--- src/rtl/m24c16_responder_pkg.sv ---
// Shared types and constants for the M24C16 EEPROM responder.
// Holds the protocol FSM states, device code and array geometry.
package m24c16_responder_pkg;

   typedef enum logic [3:0] {
      IDLE,
      DEVSEL,
      DEV_ACK,
      ADDR,
      ADDR_ACK,
      WDATA,
      WDATA_ACK,
      RDATA,
      RDATA_ACK,
      IGNORE
   } state_t;

   localparam logic [3:0] DEVICE_CODE = 4'b1010;
   localparam int         PAGE_BITS   = 4;
   localparam int         MEM_ADDR_W  = 11;

   // Page-mode writes roll over inside the 16-byte page, upper bits untouched.
   function automatic logic [MEM_ADDR_W-1:0] page_inc(input logic [MEM_ADDR_W-1:0] ptr);
      return {ptr[MEM_ADDR_W-1:PAGE_BITS], ptr[PAGE_BITS-1:0] + 1'b1};
   endfunction

endpackage

--- src/rtl/m24c16_responder_if.sv ---
// Bus bundle between the responder and its surroundings:
// raw I2C lines, open-drain SDA pull, write control and the external RAM port.
interface m24c16_responder_if;
   import m24c16_responder_pkg::*;

   logic                  scl_in;
   logic                  sda_in;
   logic                  sda_pull_low;
   logic                  wc_n;
   logic [MEM_ADDR_W-1:0] mem_addr;
   logic [7:0]            mem_wdata;
   logic                  mem_we;
   logic [7:0]            mem_rdata;
   logic                  busy;

   modport slave (
      input  scl_in, sda_in, wc_n, mem_rdata,
      output sda_pull_low, mem_addr, mem_wdata, mem_we, busy
   );

   modport master (
      output scl_in, sda_in, wc_n, mem_rdata,
      input  sda_pull_low, mem_addr, mem_wdata, mem_we, busy
   );

endinterface

--- src/rtl/m24c16_responder_i2c_line_cond.sv ---
// Conditions one raw I2C line: 2-flop synchronizer, a run-length glitch
// filter and single-cycle rise/fall pulses on the filtered level.
module i2c_line_cond #(
   parameter int FILTER_LEN = 3
) (
   input  logic clock,
   input  logic reset,
   input  logic raw,
   output logic level,
   output logic rise,
   output logic fall
);
   localparam int CNT_W = $clog2(FILTER_LEN + 1);

   logic             sync1;
   logic             sync2;
   logic             level_d;
   logic [CNT_W-1:0] run_cnt;

   // Idle bus is high, so every stage resets to 1 to avoid a phantom edge.
   // The level only flips after FILTER_LEN consecutive differing samples.
   always_ff @(posedge clock) begin
      if (reset) begin
         sync1   <= 1'b1;
         sync2   <= 1'b1;
         level   <= 1'b1;
         level_d <= 1'b1;
         run_cnt <= '0;
      end else begin
         sync1   <= raw;
         sync2   <= sync1;
         level_d <= level;
         if (sync2 == level) begin
            run_cnt <= '0;
         end else if (run_cnt == CNT_W'(FILTER_LEN - 1)) begin
            level   <= sync2;
            run_cnt <= '0;
         end else begin
            run_cnt <= run_cnt + 1'b1;
         end
      end
   end

   assign rise = level & ~level_d;
   assign fall = ~level & level_d;

endmodule

--- src/rtl/m24c16_responder.sv ---
// I2C target emulating an M24C16 EEPROM on top of an external 2048x8
// synchronous RAM; SDA is open-drain and only ever pulled low.
module m24c16_responder
   import m24c16_responder_pkg::*;
#(
   parameter int FILTER_LEN  = 3,
   parameter int HOLD_CYCLES = 4
) (
   input logic                clock,
   input logic                reset,
   m24c16_responder_if.slave  bus
);
   localparam int HOLD_W = $clog2(HOLD_CYCLES + 1);

   state_t                state, state_nxt;
   logic [2:0]            bit_cnt, bit_cnt_nxt;
   logic [7:0]            shift, shift_nxt;
   logic [MEM_ADDR_W-1:0] pointer, pointer_nxt;
   logic                  byte_done, byte_done_nxt;
   logic                  ack, ack_nxt;
   logic                  rw, rw_nxt;
   logic                  drive, drive_nxt;
   logic                  pend_drive, pend_drive_nxt;
   logic [HOLD_W-1:0]     hold, hold_nxt;
   logic                  we, we_nxt;
   logic [7:0]            wdata, wdata_nxt;
   logic [7:0]            rx_byte;

   logic scl_level, scl_rise, scl_fall;
   logic sda_level, sda_rise, sda_fall;
   logic scl_steady_high, start, stop;

   i2c_line_cond #(.FILTER_LEN(FILTER_LEN)) scl_cond (
      .clock (clock),
      .reset (reset),
      .raw   (bus.scl_in),
      .level (scl_level),
      .rise  (scl_rise),
      .fall  (scl_fall)
   );

   i2c_line_cond #(.FILTER_LEN(FILTER_LEN)) sda_cond (
      .clock (clock),
      .reset (reset),
      .raw   (bus.sda_in),
      .level (sda_level),
      .rise  (sda_rise),
      .fall  (sda_fall)
   );

   // SDA edges that coincide with an SCL edge are data, never START/STOP.
   assign scl_steady_high = scl_level & ~scl_rise;
   assign start           = sda_fall & scl_steady_high;
   assign stop            = sda_rise & scl_steady_high;

   always_ff @(posedge clock) begin
      if (reset) begin
         state      <= IDLE;
         bit_cnt    <= 3'd7;
         shift      <= '0;
         pointer    <= '0;
         byte_done  <= 1'b0;
         ack        <= 1'b0;
         rw         <= 1'b0;
         drive      <= 1'b0;
         pend_drive <= 1'b0;
         hold       <= '0;
         we         <= 1'b0;
         wdata      <= '0;
      end else begin
         state      <= state_nxt;
         bit_cnt    <= bit_cnt_nxt;
         shift      <= shift_nxt;
         pointer    <= pointer_nxt;
         byte_done  <= byte_done_nxt;
         ack        <= ack_nxt;
         rw         <= rw_nxt;
         drive      <= drive_nxt;
         pend_drive <= pend_drive_nxt;
         hold       <= hold_nxt;
         we         <= we_nxt;
         wdata      <= wdata_nxt;
      end
   end

   // Bytes complete on the 8th SCL rise; ACK/data drive changes are queued on
   // SCL falls and applied HOLD_CYCLES later so SDA never moves near SCL high.
   always_comb begin
      state_nxt      = state;
      bit_cnt_nxt    = bit_cnt;
      shift_nxt      = shift;
      pointer_nxt    = pointer;
      byte_done_nxt  = byte_done;
      ack_nxt        = ack;
      rw_nxt         = rw;
      drive_nxt      = drive;
      pend_drive_nxt = pend_drive;
      hold_nxt       = hold;
      we_nxt         = 1'b0;
      wdata_nxt      = wdata;
      rx_byte        = {shift[6:0], sda_level};

      if (we) begin
         pointer_nxt = page_inc(pointer);
      end

      if (hold != '0) begin
         hold_nxt = hold - 1'b1;
         if (hold == HOLD_W'(1)) begin
            drive_nxt = pend_drive;
         end
      end

      if (start) begin
         state_nxt     = DEVSEL;
         bit_cnt_nxt   = 3'd7;
         byte_done_nxt = 1'b0;
         drive_nxt     = 1'b0;
         hold_nxt      = '0;
      end else if (stop) begin
         state_nxt     = IDLE;
         byte_done_nxt = 1'b0;
         drive_nxt     = 1'b0;
         hold_nxt      = '0;
      end else if (scl_rise) begin
         case (state)
            DEVSEL, ADDR, WDATA: begin
               shift_nxt   = rx_byte;
               bit_cnt_nxt = bit_cnt - 1'b1;
               if (bit_cnt == 3'd0) begin
                  byte_done_nxt = 1'b1;
                  ack_nxt       = 1'b1;
                  if (state == DEVSEL) begin
                     if (rx_byte[7:4] == DEVICE_CODE) begin
                        pointer_nxt[MEM_ADDR_W-1:8] = rx_byte[3:1];
                        rw_nxt                      = rx_byte[0];
                     end else begin
                        state_nxt     = IGNORE;
                        byte_done_nxt = 1'b0;
                     end
                  end else if (state == ADDR) begin
                     pointer_nxt[7:0] = rx_byte;
                  end else if (!bus.wc_n) begin
                     we_nxt    = 1'b1;
                     wdata_nxt = rx_byte;
                  end else begin
                     ack_nxt = 1'b0;
                  end
               end
            end
            RDATA: begin
               bit_cnt_nxt = bit_cnt - 1'b1;
               if (bit_cnt == 3'd0) begin
                  byte_done_nxt = 1'b1;
               end
            end
            RDATA_ACK: begin
               if (sda_level) begin
                  state_nxt = IGNORE;
               end else begin
                  byte_done_nxt = 1'b1;
               end
            end
            default: ;
         endcase
      end else if (scl_fall) begin
         case (state)
            DEVSEL, ADDR, WDATA: begin
               if (byte_done) begin
                  byte_done_nxt  = 1'b0;
                  pend_drive_nxt = ack;
                  hold_nxt       = HOLD_W'(HOLD_CYCLES);
                  state_nxt      = (state == DEVSEL) ? DEV_ACK :
                                   (state == ADDR)   ? ADDR_ACK : WDATA_ACK;
               end
            end
            DEV_ACK: begin
               hold_nxt    = HOLD_W'(HOLD_CYCLES);
               bit_cnt_nxt = 3'd7;
               if (rw) begin
                  state_nxt      = RDATA;
                  shift_nxt      = bus.mem_rdata;
                  pend_drive_nxt = ~bus.mem_rdata[7];
               end else begin
                  state_nxt      = ADDR;
                  pend_drive_nxt = 1'b0;
               end
            end
            ADDR_ACK, WDATA_ACK: begin
               state_nxt      = WDATA;
               bit_cnt_nxt    = 3'd7;
               pend_drive_nxt = 1'b0;
               hold_nxt       = HOLD_W'(HOLD_CYCLES);
            end
            RDATA: begin
               hold_nxt = HOLD_W'(HOLD_CYCLES);
               if (byte_done) begin
                  byte_done_nxt  = 1'b0;
                  pend_drive_nxt = 1'b0;
                  state_nxt      = RDATA_ACK;
                  pointer_nxt    = pointer + 1'b1;
               end else begin
                  shift_nxt      = {shift[6:0], 1'b0};
                  pend_drive_nxt = ~shift[6];
               end
            end
            RDATA_ACK: begin
               if (byte_done) begin
                  byte_done_nxt  = 1'b0;
                  state_nxt      = RDATA;
                  bit_cnt_nxt    = 3'd7;
                  shift_nxt      = bus.mem_rdata;
                  pend_drive_nxt = ~bus.mem_rdata[7];
                  hold_nxt       = HOLD_W'(HOLD_CYCLES);
               end
            end
            default: ;
         endcase
      end
   end

   assign bus.sda_pull_low = drive;
   assign bus.mem_addr     = pointer;
   assign bus.mem_wdata    = wdata;
   assign bus.mem_we       = we;
   assign bus.busy         = (state != IDLE);

endmodule

--- src/flat_wrapper.sv ---
// flat-port wrapper written by rule: the top's interface ports become plain ports
module m24c16_responder_flat import m24c16_responder_pkg::*;
#(
   parameter int FILTER_LEN  = 3,
   parameter int HOLD_CYCLES = 4
)
  (clock, reset, bus_scl_in, bus_sda_in, bus_wc_n, bus_mem_rdata, bus_sda_pull_low, bus_mem_addr, bus_mem_wdata, bus_mem_we, bus_busy);
  m24c16_responder_if bus_i ();
  input logic clock;
  input logic reset;
  input wire logic [$bits(bus_i.scl_in)-1:0] bus_scl_in;
  input wire logic [$bits(bus_i.sda_in)-1:0] bus_sda_in;
  input wire logic [$bits(bus_i.wc_n)-1:0] bus_wc_n;
  input wire logic [$bits(bus_i.mem_rdata)-1:0] bus_mem_rdata;
  output wire logic [$bits(bus_i.sda_pull_low)-1:0] bus_sda_pull_low;
  output wire logic [$bits(bus_i.mem_addr)-1:0] bus_mem_addr;
  output wire logic [$bits(bus_i.mem_wdata)-1:0] bus_mem_wdata;
  output wire logic [$bits(bus_i.mem_we)-1:0] bus_mem_we;
  output wire logic [$bits(bus_i.busy)-1:0] bus_busy;
  assign bus_i.scl_in = bus_scl_in;
  assign bus_i.sda_in = bus_sda_in;
  assign bus_i.wc_n = bus_wc_n;
  assign bus_i.mem_rdata = bus_mem_rdata;
  assign bus_sda_pull_low = bus_i.sda_pull_low;
  assign bus_mem_addr = bus_i.mem_addr;
  assign bus_mem_wdata = bus_i.mem_wdata;
  assign bus_mem_we = bus_i.mem_we;
  assign bus_busy = bus_i.busy;
  m24c16_responder #(.FILTER_LEN(FILTER_LEN), .HOLD_CYCLES(HOLD_CYCLES)) u_core (.clock(clock), .reset(reset), .bus(bus_i));
endmodule
--- config.mk ---
export PLATFORM = asap7
export DESIGN_NAME = m24c16_responder_flat
export DESIGN_NICKNAME = d
export VERILOG_FILES = /design/src/rtl/m24c16_responder_pkg.sv /design/src/rtl/m24c16_responder_if.sv /design/src/rtl/m24c16_responder_i2c_line_cond.sv /design/src/rtl/m24c16_responder.sv /design/src/flat_wrapper.sv
export SDC_FILE = /design/constraint.sdc
export NUM_CORES = 1
export LEC_CHECK = 0
export ABC_AREA = 1
export BUFFER_PORTS_ARGS = -buffer_cell BUFx4_ASAP7_75t_R
export CORE_MARGIN = 2
export CORE_UTILIZATION = 30
export CORNER = WC
export DETAILED_ROUTE_END_ITERATION = 6
export PLACE_DENSITY = 0.46
export SLEW_MARGIN = 0
export SYNTH_ARGS = -nofsm -noshare
export SYNTH_HDL_FRONTEND = slang
export SYNTH_SLANG_ARGS = --single-unit
--- constraint.sdc ---
# times in ps, capacitances in fF
create_clock -name clock -period 1350 [get_ports clock]
set_input_delay 270 -clock clock [delete_from_list [all_inputs] [get_ports clock]]
set_output_delay 270 -clock clock [all_outputs]
set_load 2 [all_outputs]
--- asap7_excerpts/config.mk ---
# Some lines of asap7/config.mk
# The design's config.mk overrides what is set with ?=.
export DONT_USE_CELLS          = *x1p*_ASAP7* *xp*_ASAP7*
export DONT_USE_CELLS          += SDF* ICG*
export IO_PLACER_H             ?= M4
export IO_PLACER_V             ?= M5
export PLACE_DENSITY ?= 0.60
export MIN_ROUTING_LAYER       ?= M2
export MIN_CLK_ROUTING_LAYER   ?= M4
export MAX_ROUTING_LAYER       ?= M7
--- asap7_excerpts/tech.lef ---
# Some lines of asap7/lef/asap7_tech_1x_201209.lef
LAYER M2
  TYPE ROUTING ;
  DIRECTION HORIZONTAL ;
  WIDTH 0.018 ;
  PITCH 0.045 0.036 ;
END M2
LAYER M3
  TYPE ROUTING ;
  DIRECTION VERTICAL ;
  PITCH 0.036 ;
  WIDTH 0.018 ;
END M3
LAYER M4
  TYPE ROUTING ;
  DIRECTION HORIZONTAL ;
  PITCH 0.048 ;
  WIDTH 0.024 ;
END M4
LAYER M5
  TYPE ROUTING ;
  DIRECTION VERTICAL ;
  PITCH 0.048 ;
  WIDTH 0.024 ;
END M5
LAYER M6
  TYPE ROUTING ;
  DIRECTION HORIZONTAL ;
  PITCH 0.064 ;
  WIDTH 0.032 ;
END M6
LAYER M7
  TYPE ROUTING ;
  DIRECTION VERTICAL ;
  PITCH 0.064 ;
  WIDTH 0.032 ;
  TYPE ROUTING ;
  DIRECTION VERTICAL ;
END M7
# Some lines of asap7/lef/asap7sc7p5t_28_R_1x_220121a.lef
SITE asap7sc7p5t
  CLASS CORE ;
  SIZE 0.054 BY 0.270 ;
END asap7sc7p5t
--- asap7_excerpts/setRC.tcl ---
# Some lines of asap7/setRC.tcl
# Resistance in kohm and capacitance in fF, per um of wire. Final timing uses extracted values instead.
set_layer_rc -layer M2 -resistance 4.62311E-02 -capacitance 1.84542E-01
set_layer_rc -layer M3 -resistance 3.63251E-02 -capacitance 1.53955E-01
set_layer_rc -layer M4 -resistance 2.03083E-02 -capacitance 1.89434E-01
set_layer_rc -layer M5 -resistance 1.93005E-02 -capacitance 1.71593E-01
set_layer_rc -layer M6 -resistance 1.18619E-02 -capacitance 1.76146E-01
set_layer_rc -layer M7 -resistance 1.25311E-02 -capacitance 1.47030E-01
set_wire_rc -signal -resistance 3.23151E-02 -capacitance 1.73323E-01
set_wire_rc -clock -resistance 5.13971E-02 -capacitance 1.44549E-01
--- asap7_excerpts/cells.lib ---
/* Parts of the Liberty data used for synthesis and timing (excerpt, values as in the source).
   Cells: for some kinds of gate, the type with the most instances after synthesis of the first run.
   Some cells of the worst setup path after synthesis of the first run are included. Some of that
   path's arcs have their delay table, with only the index points near the path's slews and loads.
   Of an arc's conditions, only those that set its delay on the path are kept. Further tables are
   examples, with their first few index points only. Units and nominal conditions, the same in each
   file, are given once. Other cells, attributes and tables are omitted. */
/* asap7/lib/NLDM/asap7sc7p5t_AO_RVT_SS_nldm_211120.lib.gz */
library (asap7sc7p5t_AO_RVT_SS_nldm_211120) {
  delay_model : table_lookup;
  capacitive_load_unit (1,ff);
  leakage_power_unit : "1pW";
  time_unit : "1ps";
  voltage_unit : "1V";
  nom_temperature : 100;
  nom_voltage : 0.63;
  operating_conditions (PVT_0P63V_100C) {
    process : 1;
    temperature : 100;
    voltage : 0.63;
  }
  lu_table_template (delay_template_7x7_x1) {
    variable_1 : input_net_transition;
    variable_2 : total_output_net_capacitance;
  }
  cell (AO21x1_ASAP7_75t_R) {
    area : 0.08748;
    pin (Y) {
      direction : output;
      function : "(A1 * A2) + (B)";
      timing () {
        related_pin : "B";
        timing_sense : positive_unate;
        timing_type : combinational;
        when : "(!A1 * A2)";
        cell_fall (delay_template_7x7_x1) {
          index_1 ("40, 80");
          index_2 ("0.72, 1.44");
          values ( \
            "39.6074, 44.2429", \
            "46.4002, 51.3717" \
          );
        }
      }
    }
    pin (A1) {
      direction : input;
      capacitance : 0.514506;
    }
    pin (A2) {
      direction : input;
      capacitance : 0.528252;
    }
    pin (B) {
      direction : input;
      capacitance : 0.529141;
    }
  }
}
/* asap7/lib/NLDM/asap7sc7p5t_INVBUF_RVT_SS_nldm_220122.lib.gz */
library (asap7sc7p5t_INVBUF_RVT_SS_nldm_211120) {
  lu_table_template (delay_template_7x7_x1) {
    variable_1 : input_net_transition;
    variable_2 : total_output_net_capacitance;
  }
  cell (BUFx2_ASAP7_75t_R) {
    area : 0.0729;
    pin (Y) {
      direction : output;
      function : "A";
      timing () {
        related_pin : "A";
        timing_sense : positive_unate;
        timing_type : combinational;
        cell_fall (delay_template_7x7_x1) {
          index_1 ("5, 10, 20");
          index_2 ("2.88, 5.76");
          values ( \
            "32.3373, 40.2369", \
            "33.9744, 41.8852", \
            "37.607, 45.5072" \
          );
        }
      }
    }
    pin (A) {
      direction : input;
      capacitance : 0.5065;
    }
  }
  cell (INVx1_ASAP7_75t_R) {
    area : 0.04374;
    leakage_power () {
      value : 707.158;
    }
    pin (Y) {
      direction : output;
      function : "!A";
      timing () {
        related_pin : "A";
        timing_sense : negative_unate;
        timing_type : combinational;
        cell_rise (delay_template_7x7_x1) {
          index_1 ("20, 40");
          index_2 ("5.76, 11.52");
          values ( \
            "47.7034, 84.4857", \
            "55.3468, 92.0173" \
          );
        }
        cell_fall (delay_template_7x7_x1) {
          index_1 ("40, 80");
          index_2 ("2.88, 5.76");
          values ( \
            "31.9242, 45.8725", \
            "44.0278, 61.344" \
          );
        }
      }
    }
    pin (A) {
      direction : input;
      capacitance : 0.578766;
    }
  }
}
/* asap7/lib/NLDM/asap7sc7p5t_SEQ_RVT_SS_nldm_220123.lib */
library (asap7sc7p5t_SEQ_RVT_SS_nldm_220123) {
  power_lut_template (passive_power_template_7x1) {
    variable_1 : input_transition_time;
  }
  cell (DFFHQNx1_ASAP7_75t_R) {
    area : 0.2916;
    leakage_power () {
      value : 3148.24;
    }
    pin (QN) {
      direction : output;
      function : "IQN";
    }
    pin (CLK) {
      direction : input;
      capacitance : 0.446638;
      internal_power () {
        when : "(!D * !QN)";
        fall_power (passive_power_template_7x1) {
          index_1 ("5, 10, 20");
          values ( \
            "0.451302, 0.449199, 0.445102" \
          );
        }
      }
    }
    pin (D) {
      direction : input;
      capacitance : 0.524726;
    }
    ff (IQN,IQNN) {
      clocked_on : "CLK";
      next_state : "!D";
    }
  }
}
/* asap7/lib/NLDM/asap7sc7p5t_SIMPLE_RVT_SS_nldm_211120.lib.gz */
library (asap7sc7p5t_SIMPLE_RVT_SS_nldm_211120) {
  lu_table_template (delay_template_7x7_x1) {
    variable_1 : input_net_transition;
    variable_2 : total_output_net_capacitance;
  }
  cell (AND3x1_ASAP7_75t_R) {
    area : 0.08748;
    pin (Y) {
      direction : output;
      function : "(A * B * C)";
      timing () {
        related_pin : "C";
        timing_sense : positive_unate;
        timing_type : combinational;
        cell_rise (delay_template_7x7_x1) {
          index_1 ("80, 160");
          index_2 ("1.44, 2.88");
          values ( \
            "53.3992, 63.8947", \
            "63.0106, 73.7099" \
          );
        }
      }
    }
    pin (A) {
      direction : input;
      capacitance : 0.548668;
    }
    pin (B) {
      direction : input;
      capacitance : 0.511133;
    }
    pin (C) {
      direction : input;
      capacitance : 0.510343;
    }
  }
  cell (NOR2x1_ASAP7_75t_R) {
    area : 0.08748;
    leakage_power () {
      value : 1352.53;
    }
    pin (Y) {
      direction : output;
      function : "(!A * !B)";
      timing () {
        related_pin : "A";
        timing_sense : negative_unate;
        timing_type : combinational;
        cell_rise (delay_template_7x7_x1) {
          index_1 ("10, 20");
          index_2 ("0.72, 1.44");
          values ( \
            "15.5768, 20.2614", \
            "18.4022, 23.1218" \
          );
        }
      }
    }
    pin (A) {
      direction : input;
      capacitance : 0.940205;
    }
    pin (B) {
      direction : input;
      capacitance : 0.955654;
    }
  }
}
---- The excerpt's cells in the synthesized netlist of the first run ----
cells by type
  cell                           number  total area (um^2)
  INVx1                          68      2.974
  DFFHQNx1                       54      15.746
  NOR2x1                         51      4.461
  AO21x1                         26      2.274
  AND3x1                         18      1.575
  BUFx2                          5       0.364
  types not in the excerpt (26)  200     22.424
  all cells                      422     49.820

---- Worst setup path after synthesis of the first run, arc by arc ----
No wires, ideal clock.
launch
  path kind ............................... input to register
  arrival at the input port ............... 270.0 ps
arc by arc
  cell    arc     edges         input transition (ps)  load (fF)  arc delay (ps)
  BUFx2   A -> Y  fall -> fall  0.0                    5.14       36.9
  INVx1   A -> Y  fall -> rise  32.6                   8.20       68.1
  AND3x1  C -> Y  rise -> rise  120.2                  2.62       66.9
  INVx1   A -> Y  rise -> fall  47.7                   4.66       43.3
  AO21x1  B -> Y  fall -> fall  54.0                   0.94       43.4
  NOR2x1  A -> Y  fall -> rise  18.3                   0.52       16.6
end of the path
  arrival ................................. 545.2 ps
  required time ........................... 1320.9 ps
  slack ................................... 775.7 ps

==> results of run 1 <==
-- state kept, by name (all words and copies together) (netlist names) --
name / cells
u_core.bus.mem_we: 1
u_core.pend_drive: 1
u_core.rw: 1
u_core.sda_cond.sync1: 1
u_core.byte_done: 1
u_core.shift: 7
u_core.sda_cond.level: 1
u_core.sda_cond.level_d: 1
u_core.scl_cond.level_d: 1
u_core.bus.sda_pull_low: 1
u_core.ack: 1
u_core.bit_cnt: 3
u_core.sda_cond.run_cnt: 2
u_core.sda_cond.sync2: 1
u_core.bus.mem_addr: 11
u_core.hold: 3
u_core.scl_cond.run_cnt: 2
u_core.scl_cond.sync2: 1
u_core.bus.mem_wdata: 8
u_core.scl_cond.sync1: 1
u_core.scl_cond.level: 1
u_core.state: 4
-- power by group through the flow --
stage               Sequential (mW)  Clock (mW)  Combinational, mW
global placement             0.0390           0            0.00362
finish                       0.0374      0.0189            0.00358
global route                 0.0374      0.0206            0.00378
detailed placement           0.0390           0            0.00364
CTS                          0.0374      0.0196            0.00364
floorplan                    0.0390           0            0.00271
-- worst max-delay path by stage --
stage / cells after the start / slack [ps] / from / end
floorplan: 6 / 776 / reset / u_core.state[3]
global placement: 7 / 719 / reset / u_core.bit_cnt[1]
detailed placement: 7 / 714 / reset / u_core.bit_cnt[1]
CTS: 3 / 743 / u_core.state[1] / bus_busy
global route: 3 / 734 / u_core.state[1] / bus_busy
finish: 3 / 751 / u_core.state[1] / bus_busy
-- layout by cell type (no fill, tap or decap), drive strengths merged, types with 2 or more instances in the layout --
master and count:
XNOR2 2, DFFHQN 54, NAND3 5, OA21 21
XOR2 4, BUF 40, AND4 3, AND3 18
INV 75, OR3 6, AND2 14, NAND2 49
NOR3 2, NOR2 58, OAI21 24, AO21 26
AO32 2, OR2 2, AOI22 5, AOI21 40
-- through the flow --
stage / std cells / cell area [µm²] / utilization [%]
detailed placement: 539 / 54.9 / 33.8
floorplan: 422 / 49.8 / -
global placement: 539 / 54.9 / 33.8
global route: 547 / 55.6 / 34.2
CTS: 547 / 55.6 / 34.2
finish: 547 / 55.6 / 34.2
-- layer usage --
metal / up-vias / global-route usage (%) / share of wire (%)
M5: 0 / 1.12 / 1.8
M1: 1411 / - / -
M3: 104 / 8.24 / 44
M4: 23 / 1.50 / 5.8
M7: - / 0 / 0
M2: 1818 / 11.5 / 48
M6: 0 / 0 / 0
-- final cells by class --
cell class | count | share of cell area [%]
Timing Repair Buffer | 35 | 6.37
Multi-Input combinational cell | 284 | 53.2
Clock buffer | 5 | 0.917
Inverter | 72 | 5.87
Tap cell | 94 | 4.93
Clock inverter | 3 | 0.446
Sequential cell | 54 | 28.3
-- cell families after synthesis --
kind of cell,after synthesis
AND/OR/NAND/NOR,157
AO/OA/AOI/OAI,121
buffers and inverters,84
flip-flops,54
XOR/XNOR,6
-- critical path, stage by stage, from the launching register on --
cell and delay, ps:
DFFHQNx1 121, AND2x2 61, NAND2x1 21, BUFx4 38
==> run metrics, run 1 <==
MaxCap Viol Count=0; largest net degree at the start of global routing=26; Tot Pwr=0.0598 mW; adder-cell share of the synthesized area=0%; r2r setup slk=813 ps; worst rel slew slack=37.1%; Net Switching=0.0144 mW; post-route ant nets=0; switching part of the total=24.1%; post-CTS setup buffers=0; routed vias/inst=6.14; Seq/Total Area, Yosys=31.6%; post-synthesis xor/xnor area fraction=1.93%; grt ovf=0; core area=162 µm²; io pins=35; Post-Syn Instances=422; H-tree depth=2; Worst VDD drop=0.387 mV; compound-cell area share of the yosys netlist=26.7%; Initial Util=30.7%; HP Start=u_core.scl_cond.sync1; First-pass DRT Iterations=4; footprint of the multi-input gates=29.6 µm²; Internal Power=0.0447 mW; Detail Placement HPWL=841 µm; Die X=16.9 µm; HP Class=flip-flop to flip-flop; ys async rst share=0%; GRT Overall Usage=4.58%; Ys Warns=1; ratio of cells with drive above 1 in the final layout=23.6%; nets=465; reg2reg path depth=7; # diodes=0; simple-gate area share of the yosys netlist=30.7%; reg-to-reg critical path endpoint=u_core.bus.mem_addr[10]; total CTS buffers=5; DRC=0; Startpoint Class=flip-flop; M3 Wirelength=464 µm; Avg Cell Area, Syn=0.118 µm²; Top FF cell, synth=DFFHQNx1; post_cts resized=0; wire per inst=1.92 µm; top-count cell post-synth=INVx1; fin worst setup slack=751 ps; count of different cell masters after synthesis=32; Arrival @ worst endpoint=329 ps; final period utilization=44.4%; flip-flop and latch area=15.7 µm²; Die ar.=285 µm²; vias in the first global route=3,089; first-pass GRT wire length=1640 µm; CTS tree=built; CTS Buffer Depth=2; initial DRC count=59; clock share of power=31.6%; PwrDens=1080 nW/µm²; hold path cells=1; Logic pwr share=6.0%; run status=finished, final reports clean; Hold EP=u_core.scl_cond.sync2; CP Data Required Time=1080 ps; endpoints failing setup=0; Crit Path Class=flip-flop to output port; pre-CTS setup slack=714 ps; final hold vios=0; syn nets=435; routed wl M4=61 µm; Skew-Pair Late Insertion Delay=91 ps; Synth area leaders=DFFHQNx1, AOI21x1, NOR2x1; Area growth, synth to finish=11.6%; Reg power frac=62.4%; CTS clk-pin slew, worst paths=49 ps; Rows=47; via count=3,356; Detailed Route WL=1050 µm; area fraction of the dominant cell type after synthesis=31.6%; Root Driver=BUFx4; Buffers on Ports=34; dominant cell type by area after synthesis=DFFHQNx1; hold buffer count at cts=0; Cell Area, Synth=49.8 µm²; wire length on M2=506 µm; RSZ-0062 raised after global routing=no; clock sinks=54; crit path time final=599 ps; crit path max fanout=6; worst clock skew=8.26 ps; Worst-Margin Slew=201 ps; WHS=68.0 ps; DIE HEIGHT=16.9 µm; largest family of logic cells by synthesized area=simple AND/OR/NAND/NOR gates; number of synthesized register bits=54; Post-synth top cells=INVx1, DFFHQNx1, NOR2x1; max-slew violations=0; filler instances=831; static leakage=770 nW; final RePlAce weighted congestion=0.567; Fmax=1670 MHz; launch point of the worst reg-to-reg path=u_core.scl_cond.level; setup_tns=0 ps; crit path capture type=output port
No activity file was read; power rests on OpenSTA's default activity.
==> run 2, diff against run 1 <==
--- a/config.mk
+++ b/config.mk
@@ -11,7 +11,7 @@
 export CORE_UTILIZATION = 30
 export CORNER = WC
 export DETAILED_ROUTE_END_ITERATION = 6
-export PLACE_DENSITY = 0.46
+export PLACE_DENSITY = 0.48
 export SLEW_MARGIN = 0
 export SYNTH_ARGS = -nofsm -noshare
 export SYNTH_HDL_FRONTEND = slang
==> constraint.sdc (replaced) <==
# times in ps, capacitances in fF
create_clock -name clock -period 500 [get_ports clock]
set_input_delay 100 -clock clock [delete_from_list [all_inputs] [get_ports clock]]
set_output_delay 100 -clock clock [all_outputs]
set_load 2 [all_outputs]
==> run 2 against run 1 <==
Effect of this change: via count is 1.5% higher; global-route usage grew 0.091 points; first-iteration DRC count is 1.7% lower; utilization is 0.74 points higher; hold slack lost 29 ps; sequential power rose to 2.7 times the previous value; die area is the same; power rose to 2.8 times the previous value; critical path depth grew 5; register-to-register slack worse by 780 ps; largest cell class unchanged; largest power group unchanged.
==> run metrics, run 2 (same netlist as run 1, synthesis figures left out) <==
via count=3,405 (was 3,356); PwrDens=2930 nW/µm² (was 1080 nW/µm²); DRC=0 (unchanged); MaxCap Viol Count=0 (unchanged); hold buffer count at cts=0 (unchanged); crit path capture type=flip-flop (was output port); Worst VDD drop=1.32 mV (was 0.387 mV); H-tree depth=2 (unchanged); run status=finished, final reports clean (unchanged); post-route ant nets=0 (unchanged); post-layout util=35.0% (was 34.2%); Buffers on Ports=34 (unchanged); First-pass DRT Iterations=3 (was 4); WHS=39.4 ps (was 68.0 ps); crit path max fanout=14 (was 6); DIE HEIGHT=16.9 µm (unchanged); filler instances=828 (was 831); post_cts resized=0 (unchanged); max-slew violations=0 (unchanged); Skew-Pair Late Insertion Delay=87 ps (was 91 ps); fin worst setup slack=29.1 ps (was 751 ps); grt ovf=0 (unchanged); first-pass GRT wire length=1680 µm (was 1640 µm); wire per inst=1.88 µm (was 1.92 µm); pre-CTS setup slack=34.4 ps (was 714 ps); Die X=16.9 µm (unchanged); routed vias/inst=6.07 (was 6.14); Die ar.=285 µm² (unchanged); final hold vios=0 (unchanged); crit path time final=471 ps; leading cell type in the layout, fill and taps excluded=INVx1 (unchanged); nets=479 (was 465); final period utilization=94.2%; Detailed Route WL=1050 µm (about the same); largest net degree at the start of global routing=25 (was 26); GRT Overall Usage=4.67% (was 4.58%); Startpoint Class=flip-flop (unchanged); Detail Placement HPWL=846 µm (was 841 µm); Rows=47 (unchanged); Root Driver=BUFx4 (unchanged); # diodes=0 (unchanged); ratio of cells with drive above 1 in the final layout=25.9% (was 23.6%); worst rel slew slack=29.4% (was 37.1%); worst clock skew=5.76 ps (was 8.26 ps); total CTS buffers=5 (unchanged); endpoints failing setup=0 (unchanged); vias in the first global route=3,247 (was 3,089); initial DRC count=58 (was 59); most frequent cells in the layout=INVx1, DFFHQNx1, NOR2x1 (unchanged); r2r setup slk=29 ps (was 813 ps); core area=162 µm² (unchanged); Area growth, synth to finish=14.0% (was 11.6%); Worst-Margin Slew=226 ps (was 201 ps); Arrival @ worst endpoint=537 ps (was 329 ps); HP Class=input port to flip-flop (was flip-flop to flip-flop); CTS tree=built (unchanged); post-CTS setup buffers=0 (unchanged); CTS clk-pin slew, worst paths=41 ps (was 49 ps); io pins=35 (unchanged); CTS Buffer Depth=2 (unchanged); Crit Path Class=flip-flop to flip-flop (was flip-flop to output port); final RePlAce weighted congestion=0.581 (was 0.567); static leakage=799 nW (was 770 nW); Initial Util=30.7% (unchanged); Fmax=2120 MHz; clock sinks=54 (unchanged); RSZ-0062 raised after global routing=no (unchanged); setup_tns=0 ps (unchanged); max reg flops=11 (unchanged); CP Data Required Time=566 ps (was 1080 ps)
run 2: cell count changes in the layout (fill, tap and decap cells not counted):
| cell | before | now |
|---|---|---|
| INVx3 | 4 | 2 |
| INVx5 | 1 | 0 |
| BUFx10 | 0 | 1 |
| BUFx3 | 0 | 2 |
| BUFx2 | 1 | 14 |
| BUFx4f | 0 | 1 |
run 2: metal layers:
layer | global-route usage (%) | routed length [µm] | part of all wire (%) | up-vias
M7 | 0 | 0 | 0 | -
M6 | 0 | 0 | 0 | 0
M5 | 1.09 | 17 | 1.6 | 0
M4 | 1.61 | 70 | 6.7 | 22
M3 | 8.45 | 465 | 44 | 109
M2 | 11.6 | 499 | 47 | 1835
M1 | - | - | - | 1439
run 2: final cells by class:
type	count	area, µm²	area share (%)
Tap cell	94	2.74	4.82
Multi-Input combinational cell	284	29.6	52.0
Timing Repair Buffer	49	4.59	8.08
Clock buffer	8	0.904	1.59
Sequential cell	54	15.7	27.7
Inverter	72	3.27	5.75
run 2: final timing paths:
| kind | startpoint | endpoint | depth (start not counted) |
|---|---|---|---|
| max | u_core.state[3] | u_core.shift[6] | 8 |
| min | bus_wc_n | u_core.ack | 2 |
| max reg2reg | u_core.state[3] | u_core.shift[6] | 8 |
| min reg2reg | u_core.scl_cond.sync1 | u_core.scl_cond.sync2 | 1 |
run 2: where the power goes:
part	internal, mW	switching (mW)	total [mW]
logic	0.00380	0.00456	0.00900
registers	0.100	0.000304	0.101
clock network	0.0251	0.0316	0.0568
total	0.129	0.0365	0.166
run 2: metrics by stage:
| stage | cells | power, mW | area [µm²] |
|---|---|---|---|
| finish | 561 | 0.166 | 56.8 |
| global route | 561 | 0.172 | 56.8 |
| CTS | 561 | 0.169 | 56.8 |
| detailed placement | 553 | 0.114 | 55.9 |
| global placement | 553 | 0.114 | 55.9 |
| floorplan | 422 | 0.111 | 49.8 |
run 2: critical path, cell delays in order (launching register included):
cell	delay (ps)
DFFHQNx1	123
NOR2x1	52
NAND2x2	53
AND2x2	44
INVx1	16
OA21x2	43
NAND2x2	57
OAI21x1	33
AOI21x1	25
==> run 3, diff against run 2 <==
--- a/config.mk
+++ b/config.mk
@@ -7,11 +7,13 @@
 export LEC_CHECK = 0
 export ABC_AREA = 1
 export BUFFER_PORTS_ARGS = -buffer_cell BUFx4_ASAP7_75t_R
+export CORE_ASPECT_RATIO = 1.4
 export CORE_MARGIN = 2
 export CORE_UTILIZATION = 30
 export CORNER = WC
 export DETAILED_ROUTE_END_ITERATION = 6
 export PLACE_DENSITY = 0.48
+export SETUP_SLACK_MARGIN = 15.0
 export SLEW_MARGIN = 0
 export SYNTH_ARGS = -nofsm -noshare
 export SYNTH_HDL_FRONTEND = slang
==> run 3 against run 2 <==
Effect of this change: flip-flop and latch count unchanged; clock skew rose by 0.87 ps; clock power is 22% higher; sequential power about the same; setup slack improved by 2.6 ps; largest cell class unchanged; critical endpoint is now u_core.shift[3]; count of clock-buffer cells in the layout down 1; global-route usage decreased by 0.063 points; die area increased by 0.52%; critical path depth is 1 lower; combinational power grew 0.9%.
==> run metrics, run 3 (same netlist as run 1, synthesis figures left out) <==
run status=finished, final reports clean (unchanged); crit path max fanout=12 (was 14); vias in the first global route=3,363 (was 3,247); First-pass DRT Iterations=3 (unchanged); endpoints failing setup=0 (unchanged); worst rel slew slack=32.4% (was 29.4%); leading cell type in the layout, fill and taps excluded=INVx1 (unchanged); Die X=14.9 µm (was 16.9 µm); max-slew violations=0 (unchanged); largest net degree at the start of global routing=25 (unchanged); max reg flops=11 (unchanged); MaxCap Viol Count=0 (unchanged); nets=482 (was 479); Detailed Route WL=1070 µm (was 1050 µm); initial DRC count=57 (was 58); Crit path largest cell delay=124 ps (was 123 ps); M3 Resource Use GR=10.3% (was 8.45%); Die ar.=287 µm² (was 285 µm²); Fmax=2140 MHz (was 2120 MHz); Worst VDD drop=3.64 mV (was 1.32 mV); total CTS buffers=5 (unchanged); via count=3,415 (was 3,405); PwrDens=3090 nW/µm² (was 2930 nW/µm²); most frequent cells in the layout=INVx1, DFFHQNx1, NOR2x1 (unchanged); GRT Overall Usage=4.61% (was 4.67%); crit path capture type=flip-flop (unchanged); Skew-Pair Late Insertion Delay=90 ps (was 87 ps); Buffers on Ports=34 (unchanged); clock sinks=54 (unchanged); ratio of cells with drive above 1 in the final layout=26.4% (was 25.9%); wire per inst=1.85 µm (was 1.88 µm); final period utilization=93.7% (was 94.2%); gr busiest metal=M3 (was M2); post-layout util=36.1% (was 35.0%); Root Driver=BUFx4 (unchanged); Slowest-stage cell, CP=DFFHQNx1 (unchanged); Arrival @ worst endpoint=538 ps (was 537 ps); static leakage=815 nW (was 799 nW); HP Class=input port to flip-flop (unchanged); grt ovf=0 (unchanged); Initial Util=31.1% (was 30.7%); # diodes=0 (unchanged); Worst-Margin Slew=216 ps (was 226 ps); CTS tree=built (unchanged); Rows=55 (was 47); Area growth, synth to finish=16.3% (was 14.0%); post-route ant nets=0 (unchanged); crit path time final=468 ps (was 471 ps); worst clock skew=6.63 ps (was 5.76 ps); Worst setup startpoint=u_core.state[2] (was u_core.state[3]); Startpoint Class=flip-flop (unchanged); Detail Placement HPWL=866 µm (was 846 µm); CP delay by family, top=simple AND/OR/NAND/NOR gates (unchanged); io pins=35 (unchanged); DIE HEIGHT=19.2 µm (was 16.9 µm); first-pass GRT wire length=1700 µm (was 1680 µm); RSZ-0062 raised after global routing=no (unchanged); CP Data Required Time=569 ps (was 566 ps); final RePlAce weighted congestion=0.583 (was 0.581); routed vias/inst=5.89 (was 6.07); crit-path cells=NOR2x2 -> NAND2x1 -> NOR2x1 -> OAI21x1 -> NAND2x2 -> BUFx2 -> AOI21x1 (was NOR2x1 -> NAND2x2 -> AND2x2 -> INVx1 -> OA21x2 -> NAND2x2 -> OAI21x1 -> AOI21x1); buffers plus inverters on the worst setup path=1 (unchanged); GR Layer Usage M4=1.61% (about the same); launch point of the worst reg-to-reg path=u_core.state[2] (was u_core.state[3]); final hold vios=0 (unchanged); core area=160 µm² (was 162 µm²); M2 Resource Use GR=8.96% (was 11.6%); DRC=0 (unchanged); CTS clk-pin slew, worst paths=48 ps (was 41 ps); CTS Buffer Depth=2 (unchanged); H-tree depth=2 (unchanged); HP Start=bus_wc_n (unchanged); filler instances=833 (was 828); Crit Path Class=flip-flop to flip-flop (unchanged); setup_tns=0 ps (unchanged)
==> run 3: cell types whose count changed in the layout (fill, tap and decap cells not counted) <==
cell,delta
BUFx3,+1
INVx6,+1
BUFx6f,+1
NAND2x2,+1
BUFx2,-1
BUFx24,+1
BUFx10,-1
==> run 3: final cells by class <==
type	count	area, µm²	share of cell area, %
clock buffer	7	1.06	1.84
clock inverter	1	0.117	0.201
inverter	72	3.27	5.64
multi-input combinational	285	29.7	51.3
sequential	54	15.7	27.2
tap	110	3.21	5.54
timing repair buffer	51	4.83	8.33
==> run 3: per-stage QoR <==
| step | cells | cell area [µm²] | hold WS [ps] | total power, mW | setup WS [ps] |
|---|---|---|---|---|---|
| final | 580 | 57.9 | 35.5 | 0.179 | 31.7 |
| after CTS | 576 | 57.6 | 33.0 | 0.181 | 18.1 |
| after global routing | 580 | 57.9 | 33.2 | 0.185 | 15.5 |
| after detailed placement | 567 | 56.3 | 68.7 | 0.114 | 19.8 |
| after global placement | 567 | 56.3 | 67.8 | 0.114 | 25.4 |
| after floorplan | 422 | 49.8 | 67.4 | 0.111 | 51.6 |
==> run 3: power breakdown <==
| part | internal (mW) | switching [mW] | leakage, nW |
|---|---|---|---|
| registers | 0.100 | 0.000302 | 144 |
| clock network | 0.0340 | 0.0354 | 22.2 |
| logic | 0.00379 | 0.00464 | 648 |
| total | 0.138 | 0.0404 | 815 |
==> run 3: metal layers <==
| metal | wire, µm | vias up |
|---|---|---|
| M1 | - | 1447 |
| M2 | 407 | 1842 |
| M3 | 581 | 98 |
| M4 | 51 | 28 |
| M5 | 33 | 0 |
| M6 | 0 | 0 |
| M7 | 0 | - |
==> run 3: worst paths after layout <==
kind	end	slack, ps	depth (start not counted)
setup / recovery	u_core.shift[3]	32	7
hold reg to reg	u_core.sda_cond.sync2	68	1
hold / removal	u_core.ack	35	2
setup reg to reg	u_core.shift[3]	32	7
==> run 3: what timing repair did <==
| item | in CTS | in global routing |
|---|---|---|
| hold buffers | 0 | 0 |
| cloned | 0 | 1 |
| pin swaps | 0 | 2 |
| setup buffers | 1 | 3 |
| gates resized for setup | 0 | 1 |
| endpoints found under the setup margin | 1 | 12 |
==> run 3: worst register-to-register path, stage delays in order, from the launching register on <==
cell and delay (ps):
DFFHQNx1 124, NOR2x2 52, NAND2x1 53, NOR2x1 56
OAI21x1 42, NAND2x2 45, BUFx2 56, AOI21x1 19
